$ cat config.mk
export PLATFORM = asap7
export DESIGN_NAME = uart_rx
export DESIGN_NICKNAME = d
export VERILOG_FILES = /design/src/rtl/uart_rx_pkg.sv /design/src/rtl/uart_rx_fifo.sv /design/src/rtl/uart_rx.sv
export SDC_FILE = /design/constraint.sdc
export NUM_CORES = 1
export LEC_CHECK = 0
export BUFFER_PORTS_ARGS = -buffer_cell BUFx2_ASAP7_75t_R
export CAP_MARGIN = 20
export CORE_MARGIN = 1
export CORE_UTILIZATION = 65
export CORNER = WC
export CTS_CLUSTER_SIZE = 40
export DETAILED_ROUTE_END_ITERATION = 7
export PLACE_DENSITY = 0.85
export SYNTH_ARGS = -nofsm -noshare
export SYNTH_HDL_FRONTEND = slang
export SYNTH_SLANG_ARGS = --single-unit
$ cat constraint.sdc
# times in ps, capacitances in fF
create_clock -name clk -period 870 [get_ports clk]
set_clock_uncertainty 15 [all_clocks]
set_input_delay 43.5 -clock clk [delete_from_list [all_inputs] [get_ports clk]]
set_output_delay 43.5 -clock clk [all_outputs]
set_load 1 [all_outputs]
$ cat src/rtl/uart_rx_pkg.sv
// Shared UART definitions: receiver/transmitter state encoding and bit-period derivation.
package uart_rx_pkg;

    typedef enum logic [2:0] {
        ST_IDLE,
        ST_START,
        ST_DATA,
        ST_STOP,
        ST_WAIT_IDLE
    } uart_state_e;

    // Whole system clocks per serial bit; the fractional part is truncated.
    function automatic int clks_per_bit(input int clock_frequency, input int baud_rate);
        return clock_frequency / baud_rate;
    endfunction

endpackage

$ cat src/rtl/uart_rx_fifo.sv
// Show-ahead synchronous FIFO holding received bytes until the consumer pops them.
module uart_rx_fifo
#(
    parameter int DEPTH = 8,
    parameter int WIDTH = 8
) (
    input  logic                       clk,
    input  logic                       rst,
    input  logic                       push,
    input  logic [WIDTH-1:0]           wr_data,
    input  logic                       pop,
    output logic [WIDTH-1:0]           rd_data,
    output logic                       full,
    output logic                       empty,
    output logic [$clog2(DEPTH+1)-1:0] count
);

    localparam int PTR_W = $clog2(DEPTH);
    localparam int CNT_W = $clog2(DEPTH+1);

    logic [WIDTH-1:0] mem_q [DEPTH];
    logic [PTR_W-1:0] wr_ptr_q, wr_ptr_d;
    logic [PTR_W-1:0] rd_ptr_q, rd_ptr_d;
    logic [CNT_W-1:0] count_q, count_d;
    logic             do_push;
    logic             do_pop;

    // A push into a full FIFO only lands when the head leaves in the same cycle.
    always_comb begin
        empty    = (count_q == '0);
        full     = (count_q == CNT_W'(DEPTH));
        do_pop   = pop && !empty;
        do_push  = push && (!full || do_pop);
        wr_ptr_d = do_push ? wr_ptr_q + 1'b1 : wr_ptr_q;
        rd_ptr_d = do_pop ? rd_ptr_q + 1'b1 : rd_ptr_q;
        count_d  = count_q;
        if (do_push && !do_pop) begin
            count_d = count_q + 1'b1;
        end else if (do_pop && !do_push) begin
            count_d = count_q - 1'b1;
        end
        rd_data = empty ? '0 : mem_q[rd_ptr_q];
        count   = count_q;
    end

    always_ff @(posedge clk) begin
        if (rst) begin
            wr_ptr_q <= '0;
            rd_ptr_q <= '0;
            count_q  <= '0;
        end else begin
            wr_ptr_q <= wr_ptr_d;
            rd_ptr_q <= rd_ptr_d;
            count_q  <= count_d;
        end
    end

    always_ff @(posedge clk) begin
        if (do_push) begin
            mem_q[wr_ptr_q] <= wr_data;
        end
    end

endmodule

$ cat src/rtl/uart_rx.sv
// 8N1 UART receiver: synchronises the line, deframes bytes and queues them in a FIFO.
module uart_rx
    import uart_rx_pkg::*;
#(
    parameter int CLOCK_FREQUENCY = 27000000,
    parameter int BAUD_RATE       = 115200,
    parameter int FIFO_DEPTH      = 8
) (
    input  logic                            clk,
    input  logic                            rst,
    input  logic                            uart_rx_pin,
    output logic [7:0]                      rx_data,
    output logic                            rx_valid,
    input  logic                            rx_ready,
    output logic [$clog2(FIFO_DEPTH+1)-1:0] rx_fifo_count,
    output logic                            framing_error,
    output logic                            overrun
);

    localparam int CLKS_PER_BIT = clks_per_bit(CLOCK_FREQUENCY, BAUD_RATE);
    localparam int CNT_W        = $clog2(CLKS_PER_BIT);
    localparam logic [CNT_W-1:0] HALF_LAST = CNT_W'(CLKS_PER_BIT/2 - 1);
    localparam logic [CNT_W-1:0] BIT_LAST  = CNT_W'(CLKS_PER_BIT - 1);

    uart_state_e      state_q, state_d;
    logic             sync_q, sync_d;
    logic             rx_s_q, rx_s_d;
    logic [CNT_W-1:0] cnt_q, cnt_d;
    logic [2:0]       bit_idx_q, bit_idx_d;
    logic [7:0]       shreg_q, shreg_d;
    logic             framing_error_q, framing_error_d;
    logic             overrun_q, overrun_d;
    logic             push;
    logic             fifo_full;
    logic             fifo_empty;

    // Every sampling decision is made on rx_s_q, the second synchroniser stage.
    always_comb begin
        state_d         = state_q;
        cnt_d           = cnt_q;
        bit_idx_d       = bit_idx_q;
        shreg_d         = shreg_q;
        push            = 1'b0;
        framing_error_d = 1'b0;
        sync_d          = uart_rx_pin;
        rx_s_d          = sync_q;

        case (state_q)
            ST_IDLE: begin
                if (!rx_s_q) begin
                    state_d = ST_START;
                    cnt_d   = '0;
                end
            end
            ST_START: begin
                if (cnt_q == HALF_LAST) begin
                    cnt_d     = '0;
                    bit_idx_d = '0;
                    state_d   = rx_s_q ? ST_IDLE : ST_DATA;
                end else begin
                    cnt_d = cnt_q + 1'b1;
                end
            end
            ST_DATA: begin
                if (cnt_q == BIT_LAST) begin
                    cnt_d   = '0;
                    shreg_d = {rx_s_q, shreg_q[7:1]};
                    if (bit_idx_q == 3'd7) begin
                        state_d = ST_STOP;
                    end else begin
                        bit_idx_d = bit_idx_q + 1'b1;
                    end
                end else begin
                    cnt_d = cnt_q + 1'b1;
                end
            end
            ST_STOP: begin
                if (cnt_q == BIT_LAST) begin
                    cnt_d = '0;
                    if (rx_s_q) begin
                        push    = 1'b1;
                        state_d = ST_IDLE;
                    end else begin
                        framing_error_d = 1'b1;
                        state_d         = ST_WAIT_IDLE;
                    end
                end else begin
                    cnt_d = cnt_q + 1'b1;
                end
            end
            ST_WAIT_IDLE: begin
                // A held-low line (break) must return high before a new start can be seen.
                if (rx_s_q) begin
                    state_d = ST_IDLE;
                end
            end
            default: begin
                state_d = ST_IDLE;
            end
        endcase

        overrun_d = push && fifo_full && !(rx_ready && !fifo_empty);
    end

    always_ff @(posedge clk) begin
        if (rst) begin
            state_q         <= ST_IDLE;
            sync_q          <= 1'b1;
            rx_s_q          <= 1'b1;
            cnt_q           <= '0;
            bit_idx_q       <= '0;
            shreg_q         <= '0;
            framing_error_q <= 1'b0;
            overrun_q       <= 1'b0;
        end else begin
            state_q         <= state_d;
            sync_q          <= sync_d;
            rx_s_q          <= rx_s_d;
            cnt_q           <= cnt_d;
            bit_idx_q       <= bit_idx_d;
            shreg_q         <= shreg_d;
            framing_error_q <= framing_error_d;
            overrun_q       <= overrun_d;
        end
    end

    uart_rx_fifo #(
        .DEPTH (FIFO_DEPTH),
        .WIDTH (8)
    ) u_fifo (
        .clk     (clk),
        .rst     (rst),
        .push    (push),
        .wr_data (shreg_q),
        .pop     (rx_ready),
        .rd_data (rx_data),
        .full    (fifo_full),
        .empty   (fifo_empty),
        .count   (rx_fifo_count)
    );

    assign rx_valid      = !fifo_empty;
    assign framing_error = framing_error_q;
    assign overrun       = overrun_q;

endmodule

After elaboration in Yosys (flattened, before gate mapping). Memory sizes are Yosys's and may differ from the RTL's. A register that Yosys moved wholly into a read port is not among the register bits. Index checks and enable logic that the tools add are counted.

Multiplexer cells: 28. Bitwise gates (word level): 2. Add/sub/neg operators: 6. Reductions and logical operators: 22. Equal/unequal tests: 15.

Operators by type and width (number): $mux W3 (12); $mux W8 (4); $pmux W8 S3 (1); $pmux W3 S5 (1); $ne A2 B2 Y1 const B (7); $add A3 B1 Y3 const B (3); $add A8 B1 Y8 const B (1); $eq A8 B7 Y1 const B (1); $eq A8 B8 Y1 const B (1); $mux W4 (2); $eq A3 B2 Y1 const B (2); $eq A3 B3 Y1 const B (2); $logic_and A1 B1 Y1 (6); $mux W1 (6); $pmux W3 S2 (1); $reduce_and A6 Y1 (1); $add A4 B1 Y4 const B (1); $eq A4 B4 Y1 const B (1); $logic_not A1 Y1 (4); $logic_not A4 Y1 (1); $reduce_and A2 Y1 (2); $reduce_and A4 Y1 (1); $reduce_bool A2 Y1 (2); $sub A4 B1 Y4 const B (1); 8 further kinds (9).

Flip-flop bits (word level): 36. Output and inout bits: 15. Input bits: 4. Memories: 1. Memory bits (writable): 64.

Memory list: u_fifo.mem_q (depth 8, bits a word 8, rd ports 1, clocked after memory_dff 1, write ports 1, RTL line uart_rx_fifo.sv:21) `logic [WIDTH-1:0] mem_q [DEPTH];`.

Logic depth before layout (Yosys ltp). Gate-level depths: netlist (run 1).

Word-level depth: 9. Depth in mapped cells: 11. Mapped depth without buffers: 9.

Hierarchy. From an unflattened synthesis (run 1), not the netlist that was laid out.

Cell total of the unflattened synthesis: 617. Area total of the unflattened synthesis: 74.927 µm².

By module, submodules not included: uart_rx_fifo (instances 1, seq. area each 22.453 µm², area each 54.588 µm², cells each 451); uart_rx (instances 1, seq. area each 7.582 µm², area each 20.339 µm², cells each 166).

Worst setup path after synthesis (run 1). No wires, ideal clock.

Kind: reg-to-reg. From: register cnt_q[2]. To: register u_fifo.count_q[2], in the netlist u_fifo.count[2]. Path buffers: 2. Stages on the path, launching flop included: 12. Library setup time: 9.3 ps. Arrival time: 501.3 ps. Setup slack: 344.3 ps. Path through: DFFHQNx1 > INVx2 > OR4x1 > BUFx6f > NOR3x1 > BUFx2 > NAND2x1 > FAx1 > INVx1 > AND3x1 > AO22x1 > AO21x1.

Word-level cells in the longest chain between the ends: 7. Elaborated cells between the ends (all ways): 9.

Ends and longest elaborated chain: from (decl) (RTL line uart_rx.sv:28) `logic [CNT_W-1:0] cnt_q, cnt_d;`; from (signal assigned) (RTL line uart_rx.sv:119) `cnt_q <= cnt_d;`; $eq A8 B8 Y1 (*) (RTL line uart_rx.sv:78) `if (cnt_q == BIT_LAST) begin`; $mux W1 (*) (RTL line uart_rx.sv:78); $mux W1 (*) (RTL line uart_rx.sv:48) `case (state_q)`; $logic_and A1 B1 Y1 (*) (RTL line uart_rx_fifo.sv:33) `do_push = push && (!full || do_pop);`; $logic_not A1 Y1 (RTL line uart_rx_fifo.sv:39) `end else if (do_pop && !do_push) begin`; $logic_and A1 B1 Y1 (RTL line uart_rx_fifo.sv:39); $reduce_bool A2 Y1 (no line); to (signal assigned) (RTL line uart_rx_fifo.sv:54) `count_q <= count_d;`; to (decl) (RTL line uart_rx_fifo.sv:24) `logic [CNT_W-1:0] count_q, count_d;`.

Every way passes the cells marked *; elsewhere a longest branch is shown, timed or not. A chain may end at the register's enable or synchronous reset.

==> results of run 1 <==
worst paths after layout:
kind	slack [ps]	start	end	cells after the start
max	237	flop	rx_data[0]	6
min	5	rst	u_fifo.wr_ptr_q[2]$_SDFFE_PP0P_	3
max reg2reg	242	cnt_q[2]$_SDFFE_PP0P_	u_fifo.wr_ptr_q[1]$_SDFFE_PP0P_	6
min reg2reg	54	rx_s_d$_SDFF_PP1_	rx_s_q$_SDFF_PP1_	1
sequential cells by signal, summed over array words and instances, names as in the netlist, named ones only:
| name | flops |
|---|---|
| state_q | 3 |
| rx_s_d | 1 |
| u_fifo.wr_ptr_q | 3 |
| rx_s_q | 1 |
| shreg_q | 8 |
| u_fifo.mem_q | 64 |
| framing_error | 1 |
| u_fifo.rd_ptr_q | 3 |
| overrun | 1 |
| bit_idx_q | 3 |
| u_fifo.count | 4 |
| cnt_q | 8 |
metrics by stage:
stage,hold WS [ps],area [um2],total power [uW]
5_1_grt,3.85,80.3,341
2_1_floorplan,44.9,78.5,254
3_3_place_gp,53.7,78.1,266
4_1_cts,5.26,80.3,331
3_5_place_dp,54.2,78.1,268
6_report,5.26,80.3,332
critical path: stages, from the launching register on:
cell and delay, ps:
DFFHQNx2 167, BUFx2 103, NAND2x1 22, OA211x2 59, AO21x1 37, OA211x2 48, BUFx2 32
routing by layer:
metal  vias to the layer above  wire, um
M6                           0         0
M3                         401       745
M4                          22       176
M7                           -         0
M5                           0        13
M1                        2149         -
M2                        3001       561
power by group through the flow:
stage	combinational [uW]	clock [uW]	sequential, uW
detailed placement	134	0	135
global placement	132	0	134
finish	134	67.8	130
floorplan	124	0	129
global route	141	70.5	130
CTS	134	67.7	130
area by class of cell:
class,count,area (um2),area share [%]
timing repair buffer,26,1.91,2.38
clock inverter,2,0.233,0.290
sequential,103,30.0,37.4
multi-input combinational,385,40.6,50.6
tap,80,2.33,2.90
inverter,78,3.43,4.26
clock buffer,13,1.75,2.18
kinds of logic after synthesis:
group	after synthesis	share of synthesized area, %
and+or+nand+nor	220	27.5
AOI/OAI and AO/OA	160	23.1
adders and majority gates	1	0.260
DFF	103	38.3
xor gates and xnor gates	4	0.817
buffers and inverters	136	9.99
cell usage in the layout, fill, tap and decap left out, drive strengths merged, types with 3 or more instances in the layout:
cell / netlist / final
OA21: 44 / 44
OAI21: 6 / 6
NOR2: 18 / 18
DFFHQN: 103 / 103
AND2: 12 / 12
XNOR2: 3 / 3
BUF: 58 / 39
OA211: 41 / 41
OR3: 23 / 23
AND4: 32 / 32
OR4: 47 / 47
OR5: 6 / 6
AOI211: 5 / 5
NAND2: 44 / 44
AOI21: 29 / 29
OR2: 12 / 12
AO21: 27 / 27
AND3: 17 / 17
INV: 78 / 80
AND5: 7 / 7
what timing repair did:
item                      4_1_cts  5_1_grt
hold buffers                    3        0
setup buffers                   0        0
hold endpoints to repair        5        0
==> metrics.md, run 1 <==
| Metric | Value |
|---|---|
| Via/cell ratio | `about 8.1` |
| Fraction of registers with async set/reset | `0%` |
| Final core occ | `between 60 and 70%` |
| Post-route insts no fill | `roughly 690` |
| Min-delay worst type | `input pin to flop` |
| Final antenna-violating net count | `0` |
| Synth unique cells | `33` |
| Power share of the clock group | `20.4%` |
| Ranking of synthesized cells by area | `DFFHQNx1 38%, OR4x1 6.1%, OA211x2 6.1%` |
| Fin crit period | `633 ps` |
| Initial DRC count | `127` |
| Cell Int Power | `about 220 uW` |
| Net Switching | `about 110 uW` |
| GR Util M4 | `about 4.0%` |
| Number of clock sinks | `a little over 100` |
| CTS buffer count | `9` |
| Number of max-cap violations | `0` |
| Share of layout cells above drive strength 1 | `27.0%` |
| Switching share of power | `about a third` |
| M2 Usage GRT | `around 26%` |
| PostCTS Resize Cnt | `0` |
| Period utilization | `between 70% and 80%` |
| Gr usage total | `10.9%` |
| Cell with the most instances after synthesis | `DFFHQNx1` |
| RSZ-0062 raised after global routing | `no` |
| VDD IR-drop max | `0.00343 V` |
| Endpoint type of the worst setup path | `primary output` |
| Chip height | `around 13 um` |
| CTS tree | `done` |
| Ys Warns | `1` |
| Per-cell routed wire length | `2.18 um` |
| Diodes inserted | `0` |
| Num rows | `40` |
| Slew @ Worst Pin | `288 ps` |
| Final WL | `between 1 and 1.5 mm` |
| Max Freq | `1580 MHz` |
| Status | `complete, no violations` |
| Root buffer cell | `BUFx4` |
| Area delta synth->final | `2.32%` |
| First-pass GRT wire length | `roughly 2.4 mm` |
| Sequential Power Share | `between 30% and 40%` |
| Final worst slack | `237 ps` |
| Clock latency at the later pin of the worst-skew pair | `approximately 100 ps` |
| CP required | `around 800 ps` |
| GRT Max-Usage Layer | `M2` |
| Logic pwr share | `between 40% and 50%` |
| Nets | `just over 600` |
| Post-synth top cells | `103 x DFFHQNx1, 77 x INVx1, 51 x BUFx2, 47 x OR4x1` |
| Vias in the first global route | `about 5000` |
| Largest net degree at the start of global routing | `45` |
| Leak | `a little under 1 uW` |
| FILL cells | `roughly 580` |
| Slew Limit Fails | `0` |
| Grt total ovfl | `0` |
| M3 GRT Util | `between 20 and 25%` |
| Clk slew on worst S/H paths | `approximately 46 ps` |
| Initial core utilization | `between 60% and 70%` |
| Worst slew margin | `9.91%` |
| Ports | `19` |
| Die area | `between 150 and 200 um2` |
| Synth Instances | `~620` |
| Power Density | `approximately 4100 mW/mm2` |
| Residual DRC | `0` |
| H-tree lvl count | `3` |
| Setup-failing EPs final | `0` |
| Initial DRT Pass Iterations | `4` |
| Total negative slack | `0 ps` |
| Syn avg cell area | `between 0.1 and 0.15 um2` |
| Core footprint | `118 um2` |
| Syn Std Cell Area | `roughly 79 um2` |
| Synth Net Count | `roughly 630` |
| Sequential element share of the synthesized area | `a little under two fifths` |
| Placed Instances | `about 670` |
| GP Congestion | `0.553` |
| Hold Fails Final Rpt | `0` |
| Pre-CTS setup slack | `around 260 ps` |
| Die width | `around 13 um` |
| Worst Path Class, Setup | `flop to primary output` |
| Worst-case clock buffer depth | `2` |
| Dpl hpwl | `1.04 mm` |
| Worst-path fanout max | `26` |
| #FFs+latches synth | `103` |
| Kind of start point of the critical path | `flop` |
| CP Data Arrival Time | `around 570 ps` |
| Area leader, netlist | `DFFHQNx1` |
| Via count | `between 5000 and 6000` |
| PortBufs | `18` |
| Yosys top cell area share | `between 30% and 40%` |
| Most used flip-flop cell after synthesis | `DFFHQNx1` |
No activity file was read; power rests on OpenSTA's default activity.
==> run 2, diff against run 1 <==
--- a/config.mk
+++ b/config.mk
@@ -8,11 +8,11 @@
 export BUFFER_PORTS_ARGS = -buffer_cell BUFx2_ASAP7_75t_R
 export CAP_MARGIN = 20
 export CORE_MARGIN = 1
-export CORE_UTILIZATION = 65
+export CORE_UTILIZATION = 56
 export CORNER = WC
 export CTS_CLUSTER_SIZE = 40
 export DETAILED_ROUTE_END_ITERATION = 7
-export PLACE_DENSITY = 0.85
+export PLACE_DENSITY = 0.78
 export SYNTH_ARGS = -nofsm -noshare
 export SYNTH_HDL_FRONTEND = slang
 export SYNTH_SLANG_ARGS = --single-unit
==> constraint.sdc (replaced) <==
# times in ps, capacitances in fF
create_clock -name clk -period 580 [get_ports clk]
set_clock_uncertainty 15 [all_clocks]
set_input_delay 29 -clock clk [delete_from_list [all_inputs] [get_ports clk]]
set_output_delay 29 -clock clk [all_outputs]
set_load 1 [all_outputs]
==> metrics.md, run 2 (synthesis results as in run 1) <==
| Metric | Value |
|---|---|
| Initial core utilization | `between 50% and 60%` |
| Post-route insts no fill | `707` |
| CP required | `approximately 540 ps` |
| Commonest non-fill, non-tap cell in the layout | `DFFHQNx1` |
| Initial DRC count | `94` |
| Num rows | `43` |
| Reg2Reg Depth | `6` |
| Power Density | `about 6200 mW/mm2` |
| Fin crit period | `approximately 560 ps` |
| Number of clock sinks | `103` |
| CTS buffer count | `9` |
| Worst slew margin | `between 30% and 40%` |
| Per-cell routed wire length | `~2.2 um` |
| Initial DRT Pass Iterations | `6` |
| Most frequent cells in the layout | `102 x DFFHQNx1, 76 x INVx1, 47 x OR4x1` |
| Core footprint | `137 um2` |
| Leak | `~1.0 uW` |
| Final antenna-violating net count | `0` |
| Dpl hpwl | `between 1 and 1.5 mm` |
| Largest register FFs | `64` |
| Slew Limit Fails | `0` |
| Setup-failing EPs final | `0` |
| Worst-case clock buffer depth | `2` |
| Worst setup path end | `rx_data[3]` |
| Die area | `192 um2` |
| Residual DRC | `0` |
| CP Data Arrival Time | `~510 ps` |
| RSZ-0062 raised after global routing | `no` |
| Final WL | `1.55 mm` |
| Endpoint type of the worst setup path | `primary output` |
| Clock latency at the later pin of the worst-skew pair | `101 ps` |
| Period utilization | `just under 100%` |
| Crit Reg-Reg Startpoint | `cnt_q[2]$_SDFFE_PP0P_` |
| First-pass GRT wire length | `between 2 and 3 mm` |
| Total negative slack | `0 ps` |
| Hold Fails Final Rpt | `0` |
| Area delta synth->final | `4.64%` |
| Slew @ Worst Pin | `204 ps` |
| Diodes inserted | `0` |
| Largest register by flop count | `u_fifo.mem_q` |
| Reg2reg setup slack | `about 54 ps` |
| Via/cell ratio | `about 7.9` |
| Placed Instances | `approximately 700` |
| Nets | `between 600 and 700` |
| Vias in the first global route | `roughly 5000` |
| Grt total ovfl | `0` |
| Biggest regs | `u_fifo.mem_q: 64 flops, cnt_q: 8 flops, shreg_q: 8 flops` |
| Share of layout cells above drive strength 1 | `between 20% and 30%` |
| H-tree lvl count | `3` |
| GP Congestion | `0.572` |
| Clk slew on worst S/H paths | `around 44 ps` |
| Largest net degree at the start of global routing | `41` |
| Max Freq | `1800 MHz` |
| Number of max-cap violations | `0` |
| PortBufs | `18` |
| Status | `complete, no violations` |
| Die width | `roughly 14 um` |
| Chip height | `between 10 and 15 um` |
| Root buffer cell | `BUFx4` |
| VDD IR-drop max | `approximately 0.0024 V` |
| RR Endpoint | `u_fifo.mem_q[7][5]$_DFFE_PP_` |
| Gr usage total | `about a tenth` |
| Ports | `19` |
| Via count | `around 5600` |
| Min-delay worst type | `input pin to flop` |
| Worst Path Class, Setup | `flop to primary output` |
| Worst-path fanout max | `40` |
| Kind of start point of the critical path | `flop` |
| CTS tree | `done` |
[run 2: cell type report]
class	count	area [um2]
fill	711	54.5
multi-input combinational	385	40.6
sequential	103	30.0
inverter	78	3.44
timing repair buffer	40	3.00
tap	86	2.51
clock buffer	12	2.00
clock inverter	3	0.525
[run 2: worst max-delay path, cell delays in order (launching register included)]
cell and delay [ps]:
DFFHQNx2 103, BUFx4 84, OA211x2 85, OR3x1 46
OA211x2 55, BUFx2 33
[run 2: worst min-delay path by stage]
stage	from	endpoint	slack, ps	cells past startpoint
3_3_place_gp	rx_s_d$_SDFF_PP1_	rx_s_q$_SDFF_PP1_	53	1
6_report	rx_ready	u_fifo.rd_ptr_q[0]$_SDFFE_PP0P_	20	5
5_1_grt	rx_ready	flop	15	5
3_5_place_dp	rx_s_d$_SDFF_PP1_	rx_s_q$_SDFF_PP1_	54	1
2_1_floorplan	uart_rx_pin	rx_s_d$_SDFF_PP1_	30	1
4_1_cts	rx_ready	u_fifo.rd_ptr_q[0]$_SDFFE_PP0P_	14	5
[run 2: metrics by stage]
| stage | setup slack, ps | hold WS, ps | total power (uW) | utilization (%) | cell area [um2] |
|---|---|---|---|---|---|
| after CTS | 15.6 | 13.8 | 514 | 60.1 | 82.1 |
| after global routing | 1.36 | 14.5 | 529 | 60.1 | 82.2 |
| after detailed placement | 63.5 | 53.7 | 404 | 57.9 | 79.2 |
| after floorplan | 54.3 | 30.4 | 380 | - | 78.5 |
| final | 23.0 | 20.2 | 513 | 60.1 | 82.2 |
| after global placement | 69.7 | 53.4 | 401 | 57.9 | 79.2 |
[run 2: power by group]
group / switching (uW) / internal (uW) / total [uW]
clock: 57.3 / 57.5 / 115
sequential: 7.83 / 180 / 188
combinational: 107 / 102 / 210
total: 172 / 340 / 513
[run 2: what timing repair did]
action | 4_1_cts | 5_1_grt
resized for setup | 1 | 1
endpoints found under the hold margin | 13 | 0
cloned | 0 | 0
endpoints found under the setup margin | 2 | 1
hold buffers | 6 | 0
setup buffers | 0 | 0
[run 2: layer usage]
layer | routed length, um | vias up | track usage (%)
M4 | 149 | 30 | 2.95
M3 | 757 | 344 | 20.1
M2 | 610 | 3041 | 23.6
M5 | 29 | 0 | 2.13
M1 | - | 2177 | -
M6 | 0 | 0 | 0
M7 | 0 | - | 0
